`src/rtl/hdu_pkg.sv`:
```
// Shared types and helpers for the multicycle load-use hazard unit.
// Provides the register address type, pending-load record and compare helper.
package hdu_pkg;

   localparam int REG_ADDR_W = 5;

   typedef logic [REG_ADDR_W-1:0] regaddr_t;

   typedef struct packed {
      logic     valid;
      regaddr_t rd;
   } ld_pend_t;

   // A read source hits a pending load when it is used, is not x0 and
   // names the load's destination.
   function automatic logic src_hit(regaddr_t rs, logic used,
                                    regaddr_t rd, logic v);
      return used && v && (rs != '0) && (rs == rd);
   endfunction

endpackage

```
`src/rtl/hdu_load_tracker.sv`:
```
// Age shift register of loads that left Execute but whose data is not
// yet forwardable. Ports: clk, rst, i_push_v/i_push_rd (entry-1 load),
// o_vld/o_rd (packed entries, index 0 = age 1). Empty when LOAD_LAT=1.
module hdu_load_tracker #(
   parameter int REG_ADDR_W = 5,
   parameter int LOAD_LAT   = 1,
   localparam int NE        = (LOAD_LAT > 1) ? LOAD_LAT - 1 : 1
) (
   input  logic                     clk,
   input  logic                     rst,
   input  logic                     i_push_v,
   input  logic [REG_ADDR_W-1:0]    i_push_rd,
   output logic [NE-1:0]            o_vld,
   output logic [NE*REG_ADDR_W-1:0] o_rd
);

   if (LOAD_LAT > 1) begin : g_trk
      logic [NE-1:0]            r_vld;
      logic [NE*REG_ADDR_W-1:0] r_rd;

      always_ff @(posedge clk) begin
         if (rst) begin
            r_vld <= '0;
         end else begin
            r_vld[0] <= i_push_v;
            for (int k = 1; k < NE; k++) begin
               r_vld[k] <= r_vld[k-1];
            end
         end
      end

      // Addresses need no reset: they are only observed under valid.
      always_ff @(posedge clk) begin
         r_rd[REG_ADDR_W-1:0] <= i_push_rd;
         for (int k = 1; k < NE; k++) begin
            r_rd[k*REG_ADDR_W +: REG_ADDR_W] <=
               r_rd[(k-1)*REG_ADDR_W +: REG_ADDR_W];
         end
      end

      assign o_vld = r_vld;
      assign o_rd  = r_rd;
   end else begin : g_none
      logic w_unused;
      assign w_unused = &{1'b0, clk, rst, i_push_v, i_push_rd};
      assign o_vld    = '0;
      assign o_rd     = '0;
   end

endmodule

```
`src/rtl/hdu_multicycle.sv`:
```
// Load-use hazard detection with multicycle load latency; drives stall,
// bubble and flush. Ports: clk, rst, DMRd_ex, rd_ex, rs_de, rs_used_de,
// BrTaken_ex -> HDUStall, BubbleEX, FlushDE. Macro HDU_PERF_CNT_EN adds
// stall_cnt and loaduse_cnt counters.
module hdu_multicycle
   import hdu_pkg::*;
#(
   parameter int REG_ADDR_W = hdu_pkg::REG_ADDR_W,
   parameter int NUM_SRC    = 2,
   parameter int LOAD_LAT   = 1,
   localparam int NE        = (LOAD_LAT > 1) ? LOAD_LAT - 1 : 1
) (
   input  logic                          clk,
   input  logic                          rst,
   input  logic                          DMRd_ex,
   input  logic [REG_ADDR_W-1:0]         rd_ex,
   input  logic [NUM_SRC*REG_ADDR_W-1:0] rs_de,
   input  logic [NUM_SRC-1:0]            rs_used_de,
   input  logic                          BrTaken_ex,
   output logic                          HDUStall,
   output logic                          BubbleEX,
   output logic                          FlushDE
`ifdef HDU_PERF_CNT_EN
   ,
   output logic [31:0]                   stall_cnt,
   output logic [31:0]                   loaduse_cnt
`endif
);

   logic                     w_push_v;
   logic [NE-1:0]            w_vld;
   logic [NE*REG_ADDR_W-1:0] w_rd;
   logic [NUM_SRC-1:0]       w_hit;
   logic                     w_stall;

   assign w_push_v = DMRd_ex && (rd_ex != '0);

   hdu_load_tracker #(
      .REG_ADDR_W (REG_ADDR_W),
      .LOAD_LAT   (LOAD_LAT)
   ) u_trk (
      .clk       (clk),
      .rst       (rst),
      .i_push_v  (w_push_v),
      .i_push_rd (rd_ex),
      .o_vld     (w_vld),
      .o_rd      (w_rd)
   );

   for (genvar i = 0; i < NUM_SRC; i++) begin : g_src
      logic [REG_ADDR_W-1:0] w_rs;
      logic                  w_h;
      logic                  w_u;

      assign w_rs = rs_de[i*REG_ADDR_W +: REG_ADDR_W];
      assign w_u  = rs_used_de[i];

      if (REG_ADDR_W == $bits(regaddr_t)) begin : g_pkg
         always_comb begin
            w_h = src_hit(regaddr_t'(w_rs), w_u, regaddr_t'(rd_ex), DMRd_ex);
            for (int k = 0; k < NE; k++) begin
               w_h |= src_hit(regaddr_t'(w_rs), w_u,
                              regaddr_t'(w_rd[k*REG_ADDR_W +: REG_ADDR_W]),
                              w_vld[k]);
            end
         end
      end else begin : g_gen
         always_comb begin
            w_h = DMRd_ex && (w_rs == rd_ex);
            for (int k = 0; k < NE; k++) begin
               if (w_vld[k] && (w_rs == w_rd[k*REG_ADDR_W +: REG_ADDR_W]))
                  w_h = 1'b1;
            end
            w_h = w_h && w_u && (w_rs != '0);
         end
      end

      assign w_hit[i] = w_h;
   end

   // A taken branch squashes Decode, so a stall there would be pointless.
   assign w_stall  = !rst && (|w_hit) && !BrTaken_ex;
   assign HDUStall = w_stall;
   assign BubbleEX = w_stall;
   assign FlushDE  = !rst && BrTaken_ex;

`ifdef HDU_PERF_CNT_EN
   logic        r_stall_d;
   logic [31:0] r_stall_cnt;
   logic [31:0] r_lu_cnt;

   always_ff @(posedge clk) begin
      if (rst) begin
         r_stall_d   <= 1'b0;
         r_stall_cnt <= '0;
         r_lu_cnt    <= '0;
      end else begin
         r_stall_d <= w_stall;
         if (w_stall && (r_stall_cnt != '1))
            r_stall_cnt <= r_stall_cnt + 32'd1;
         if (w_stall && !r_stall_d && (r_lu_cnt != '1))
            r_lu_cnt <= r_lu_cnt + 32'd1;
      end
   end

   assign stall_cnt   = r_stall_cnt;
   assign loaduse_cnt = r_lu_cnt;
`endif

endmodule
```
`config.mk`:
```
export PLATFORM = asap7
export DESIGN_NAME = hdu_multicycle
export DESIGN_NICKNAME = d
export VERILOG_FILES = /design/src/rtl/hdu_pkg.sv /design/src/rtl/hdu_load_tracker.sv /design/src/rtl/hdu_multicycle.sv
export SDC_FILE = /design/constraint.sdc
export NUM_CORES = 1
export LEC_CHECK = 0
export BUFFER_PORTS_ARGS = -buffer_cell BUFx4_ASAP7_75t_R
export CAP_MARGIN = 0
export CORE_AREA = 1 1 5.1 5.3
export CORNER = BC
export DETAILED_ROUTE_END_ITERATION = 10
export DIE_AREA = 0 0 6.1 6.3
export GPL_ROUTABILITY_DRIVEN = 0
export PLACE_DENSITY_LB_ADDON = 0.08
export SYNTH_ARGS = -nofsm -noshare
export SYNTH_HDL_FRONTEND = slang
export SYNTH_HIERARCHICAL = 1
export SYNTH_MINIMUM_KEEP_SIZE = 0
export SYNTH_SLANG_ARGS = --single-unit
```
`constraint.sdc`:
```
# times in ps, capacitances in fF
create_clock -name vclk -period 130
set_clock_uncertainty 20 [all_clocks]
set_input_delay 6.5 -clock vclk [all_inputs]
set_output_delay 6.5 -clock vclk [all_outputs]
set_load 1 [all_outputs]
```
==> impl_metrics.env, run 1 <==
export IMPL_setup_ws_ps=-25.95
export IMPL_cp_start_kind="input port"
export IMPL_final_layout_size_suffix_gt1_frac=0.7237
export IMPL_drt_initial_drc_count=0
export IMPL_grt_pass1_vias=519
export IMPL_synth_warnings=33
export IMPL_ios=24
export IMPL_violations="setup timing"
export IMPL_rsz0062_at_grt="true"
export IMPL_start_util=0.3262
export IMPL_place_hpwl_um=111.3
export IMPL_fin_cells=106
export IMPL_seq_cells=0
export IMPL_grt_max_degree=4
export IMPL_max_slew_margin=0.9545
export IMPL_critPathBufInv=2
export IMPL_dpl_instance_area_um2=9.244
export IMPL_period_needed_ps=155.9
export IMPL_vdd_ir_drop_worst_uv=1594
export IMPL_core_um2=16.40
export IMPL_remaining_drc_errors=0
export IMPL_hold_start="BrTaken_ex"
export IMPL_whs_path_depth=3
export IMPL_final_cell_mix="17 x XNOR2x2, 11 x BUFx3, 8 x AND4x1, 8 x BUFx4f, 8 x BUFx4"
export IMPL_drt_total_wl_um=112
export IMPL_post_cts_setup_buffers=0
export IMPL_hold_class="in2out"
export IMPL_power_density_mw_per_mm2=9447
export IMPL_overflow=0
export IMPL_die_w_um=6.100
export IMPL_slew_violations=0
export IMPL_arrival_ps=129
export IMPL_grt_usage=0.03882
export IMPL_dieArea_um2=38.43
export IMPL_finalInstanceArea_um2=9.667
export IMPL_crit_type="in2out"
export IMPL_syn_area_um2=5.351
export IMPL_grt_pass1_wl_um=198
export IMPL_die_h_um=6.300
export IMPL_port_buffers=23
export IMPL_drv_cap=0
export IMPL_drtPass1Iterations=1
export IMPL_viasPerCell=4.368
export IMPL_tightest_slew_ps=14.55
export IMPL_critPathRequiredTime_ps=104
export IMPL_max_freq_mhz=6412
export IMPL_ff_latch_area_um2=0
export IMPL_max_stage_delay_ps=22
export IMPL_crit_fanout=2
export IMPL_cp_end_kind="output port"
export IMPL_syn_to_final_growth_pct=80.65
export IMPL_diodes=0
export IMPL_num_vias=463
export IMPL_wl_per_cell_um=1.057
export IMPL_hold_path_end="FlushDE"
export IMPL_multi_input_area_um2=4.709
export IMPL_syn_inst=44
export IMPL_nFillCells=98
export IMPL_crit_chain="BUFx6f > XNOR2x2 > AND4x1 > AND4x1 > OA21x2 > OA211x2 > BUFx6f"
export IMPL_crit_slowest_cell="AND4x1"
export IMPL_num_clock_buffers=0
export IMPL_ant_nets=0
export IMPL_crit_family="simple AND/OR/NAND/NOR gates"
export IMPL_fin_nets=99
export IMPL_avgSynthCellArea_um2=0.1216
export IMPL_final_common_cell="XNOR2x2"
export IMPL_fin_crit_sh=1.200
export IMPL_leakagePower_nw=7.229
export IMPL_setup_violations=2
export IMPL_place_inst=106
export IMPL_place_ws_ps=-36.17
export IMPL_hold_viol=0
export IMPL_fp_row_count=15
export IMPL_status="finished, violations left"
tightest hold or removal path: stages:
cell	delay [ps]
BUFx4	15
AND2x2	13
BUFx4	17
layout make-up:
| cell class | instances | share of cell area |
|---|---|---|
| Tap cell | 30 | 0.09050 |
| Timing Repair Buffer | 34 | 0.3861 |
| Inverter | 2 | 0.009050 |
| Multi-Input combinational cell | 34 | 0.4872 |
| Tie cell | 6 | 0.02715 |
worst max path at each step:
stage / cells after the start / endpoint / from / slack [ps]
floorplan: 6 / HDUStall / rd_ex[2] / -11
global placement: 7 / HDUStall / rd_ex[2] / -36
detailed placement: 7 / HDUStall / rd_ex[2] / -36
CTS: 7 / HDUStall / rs_de[6] / -27
global route: 7 / HDUStall / rs_de[3] / -29
finish: 7 / HDUStall / rs_de[6] / -26
per-layer routing:
metal | global-route usage | wire [um] | vias to the layer above
M1 | - | - | 202
M2 | 0.07136 | 36 | 231
M3 | 0.07974 | 51 | 23
M4 | 0.02638 | 18 | 7
M5 | 0.01197 | 6 | 0
M6 | 0 | 0 | 0
M7 | 0 | 0 | -
through the flow:
step                      hold WS, ps    util  power [mW]  TNS, ps
after floorplan                 4.602       -     0.04964   -10.74
after global placement          37.81  0.5636     0.08847   -72.03
after detailed placement        37.97  0.5636     0.08861   -72.33
after CTS                       38.02  0.5876     0.09141   -53.34
after global routing            38.57  0.5893     0.09475   -57.43
final                           37.88  0.5893     0.09132   -51.88
power by group:
group	switching [mW]	total, mW	leakage (nW)	internal (mW)
logic	0.0258	0.0913	7.23	0.0655
clock network	0	0	0	0
registers	0	0	0	0
total	0.0258	0.0913	7.23	0.0655
timing repair:
| action | CTS | global route |
|---|---|---|
| pin swaps | 13 | 4 |
| gates resized for setup | 21 | 1 |
| hold buffers | 0 | 0 |
| setup endpoints to repair | 2 | 2 |
Note: power is estimated with default switching activity, not from simulation.
==> inputs of run 2 (changes only) <==
--- a/config.mk
+++ b/config.mk
@@ -7,11 +7,12 @@
 export LEC_CHECK = 0
 export BUFFER_PORTS_ARGS = -buffer_cell BUFx4_ASAP7_75t_R
 export CAP_MARGIN = 0
-export CORE_AREA = 1 1 5.1 5.3
+export CORE_MARGIN = 1
+export CORE_UTILIZATION = 30
 export CORNER = BC
 export DETAILED_ROUTE_END_ITERATION = 10
-export DIE_AREA = 0 0 6.1 6.3
 export GPL_ROUTABILITY_DRIVEN = 0
+export GPL_TIMING_DRIVEN = 0
 export PLACE_DENSITY_LB_ADDON = 0.08
 export SYNTH_ARGS = -nofsm -noshare
 export SYNTH_HDL_FRONTEND = slang
==> constraint.sdc (replaced) <==
# times in ps, capacitances in fF
create_clock -name vclk -period 165
set_clock_uncertainty 20 [all_clocks]
set_input_delay 8.25 -clock vclk [all_inputs]
set_output_delay 8.25 -clock vclk [all_outputs]
set_load 1 [all_outputs]
==> impl_metrics.env, run 2 (synthesis results as in run 1) <==
export IMPL_setup_violations=1
export IMPL_status="finished, violations left"
export IMPL_multi_input_area_um2=4.709
export IMPL_die_w_um=6.223
export IMPL_vdd_ir_drop_worst_uv=1166
export IMPL_max_slew_margin=0.9619
export IMPL_violations="setup timing"
export IMPL_critPathRequiredTime_ps=137
export IMPL_max_stage_delay_ps=23
export IMPL_tightest_slew_ps=12.19
export IMPL_fin_nets=96
export IMPL_setup_ws_ps=-3.977
export IMPL_drt_total_wl_um=116
export IMPL_drtPass1Iterations=1
export IMPL_num_vias=452
export IMPL_port_buffers=23
export IMPL_leakagePower_nw=7.214
export IMPL_hold_viol=0
export IMPL_crit_family="simple AND/OR/NAND/NOR gates"
export IMPL_viasPerCell=4.388
export IMPL_path_depth=8
export IMPL_cp_start_kind="input port"
export IMPL_dr_wl_m4_um=15
export IMPL_fin_crit_sh=1.024
export IMPL_fin_cells=103
export IMPL_grt_usage=0.03848
export IMPL_wl_per_cell_um=1.126
export IMPL_critPathBufInv=3
export IMPL_die_h_um=6.223
export IMPL_crit_fanout=2
export IMPL_remaining_drc_errors=0
export IMPL_syn_to_final_growth_pct=77.11
export IMPL_seq_cells=0
export IMPL_wl_m3_um=56
export IMPL_drt_initial_drc_count=0
export IMPL_crit_slowest_cell="AND4x1"
export IMPL_nFillCells=103
export IMPL_grt_pass1_wl_um=186
export IMPL_grt_max_degree=4
export IMPL_ant_nets=0
export IMPL_final_common_cell="XNOR2x2"
export IMPL_hold_class="in2out"
export IMPL_whs_path_depth=3
export IMPL_final_cell_mix="17 x XNOR2x2, 9 x BUFx4f, 9 x BUFx4"
export IMPL_dieArea_um2=38.73
export IMPL_diodes=0
export IMPL_period_needed_ps=169.0
export IMPL_final_layout_size_suffix_gt1_frac=0.7123
export IMPL_grt_pass1_vias=506
export IMPL_top_layer_used="M5"
export IMPL_core_um2=16.84
export IMPL_rsz0062_at_grt="true"
export IMPL_start_util=0.3178
export IMPL_ff_latch_area_um2=0
export IMPL_power_density_mw_per_mm2=7391
export IMPL_fp_row_count=15
export IMPL_max_freq_mhz=5918
export IMPL_place_inst=102
export IMPL_cp_end_kind="output port"
export IMPL_worst_hold_slack_ps=41.36
export IMPL_num_clock_buffers=0
export IMPL_crit_chain="BUFx12f > XNOR2x2 > AND4x1 > AND4x1 > OA21x2 > OA211x2 > BUFx3 > BUFx6f"
export IMPL_ios=24
export IMPL_crit_type="in2out"
export IMPL_overflow=0
export IMPL_arrival_ps=141
export IMPL_crit_path_frequent_cell="AND4x1"
export IMPL_routedLengthm2_um=37
export IMPL_drv_cap=0
export IMPL_place_hpwl_um=107.4
export IMPL_slew_violations=0
-- run 2: cell type report --
cell class / instances / share of cell area
plain buffers: 7 / 0.05538
inverters: 2 / 0.009231
multi-input cells: 34 / 0.4969
well taps: 30 / 0.09231
tie cells: 6 / 0.02769
repair buffers: 24 / 0.3185
-- run 2: what timing repair did --
action / 4_1_cts / 5_1_grt
hold buffers: 0 / 0
resized for setup: 22 / 0
gates cloned: 0 / 0
pin swaps: 15 / 4
setup buffers: 1 / 0
setup endpoints to repair: 2 / 2
-- run 2: where the power goes --
| group | switching [mW] | internal (mW) | total, mW |
|---|---|---|---|
| combinational | 0.0199 | 0.0502 | 0.0700 |
| sequential | 0 | 0 | 0 |
| clock | 0 | 0 | 0 |
| total | 0.0199 | 0.0502 | 0.0700 |
-- run 2: worst paths after layout --
path              endpoint       start
setup / recovery  HDUStall    rs_de[3]
hold / removal     FlushDE  BrTaken_ex
-- run 2: metrics by stage --
stage	cell area, um^2	TNS [ps]	worst slack [ps]	util	power (mW)
final	9.477	-3.977	-3.977	0.5628	0.07004
after global routing	9.477	-7.786	-6.919	0.5628	0.07250
after CTS	9.477	-3.403	-3.403	0.5628	0.07004
after detailed placement	8.792	-24.09	-17.82	0.5221	0.06505
after global placement	8.792	-24.04	-17.83	0.5221	0.06527
after floorplan	5.570	0	18.47	-	0.03906
-- run 2: routing by layer --
layer	vias to the layer above	global-route usage
M3	27	0.08761
M4	10	0.01970
M2	219	0.07069
M6	0	0
M5	0	0.007126
M7	-	0
M1	196	-
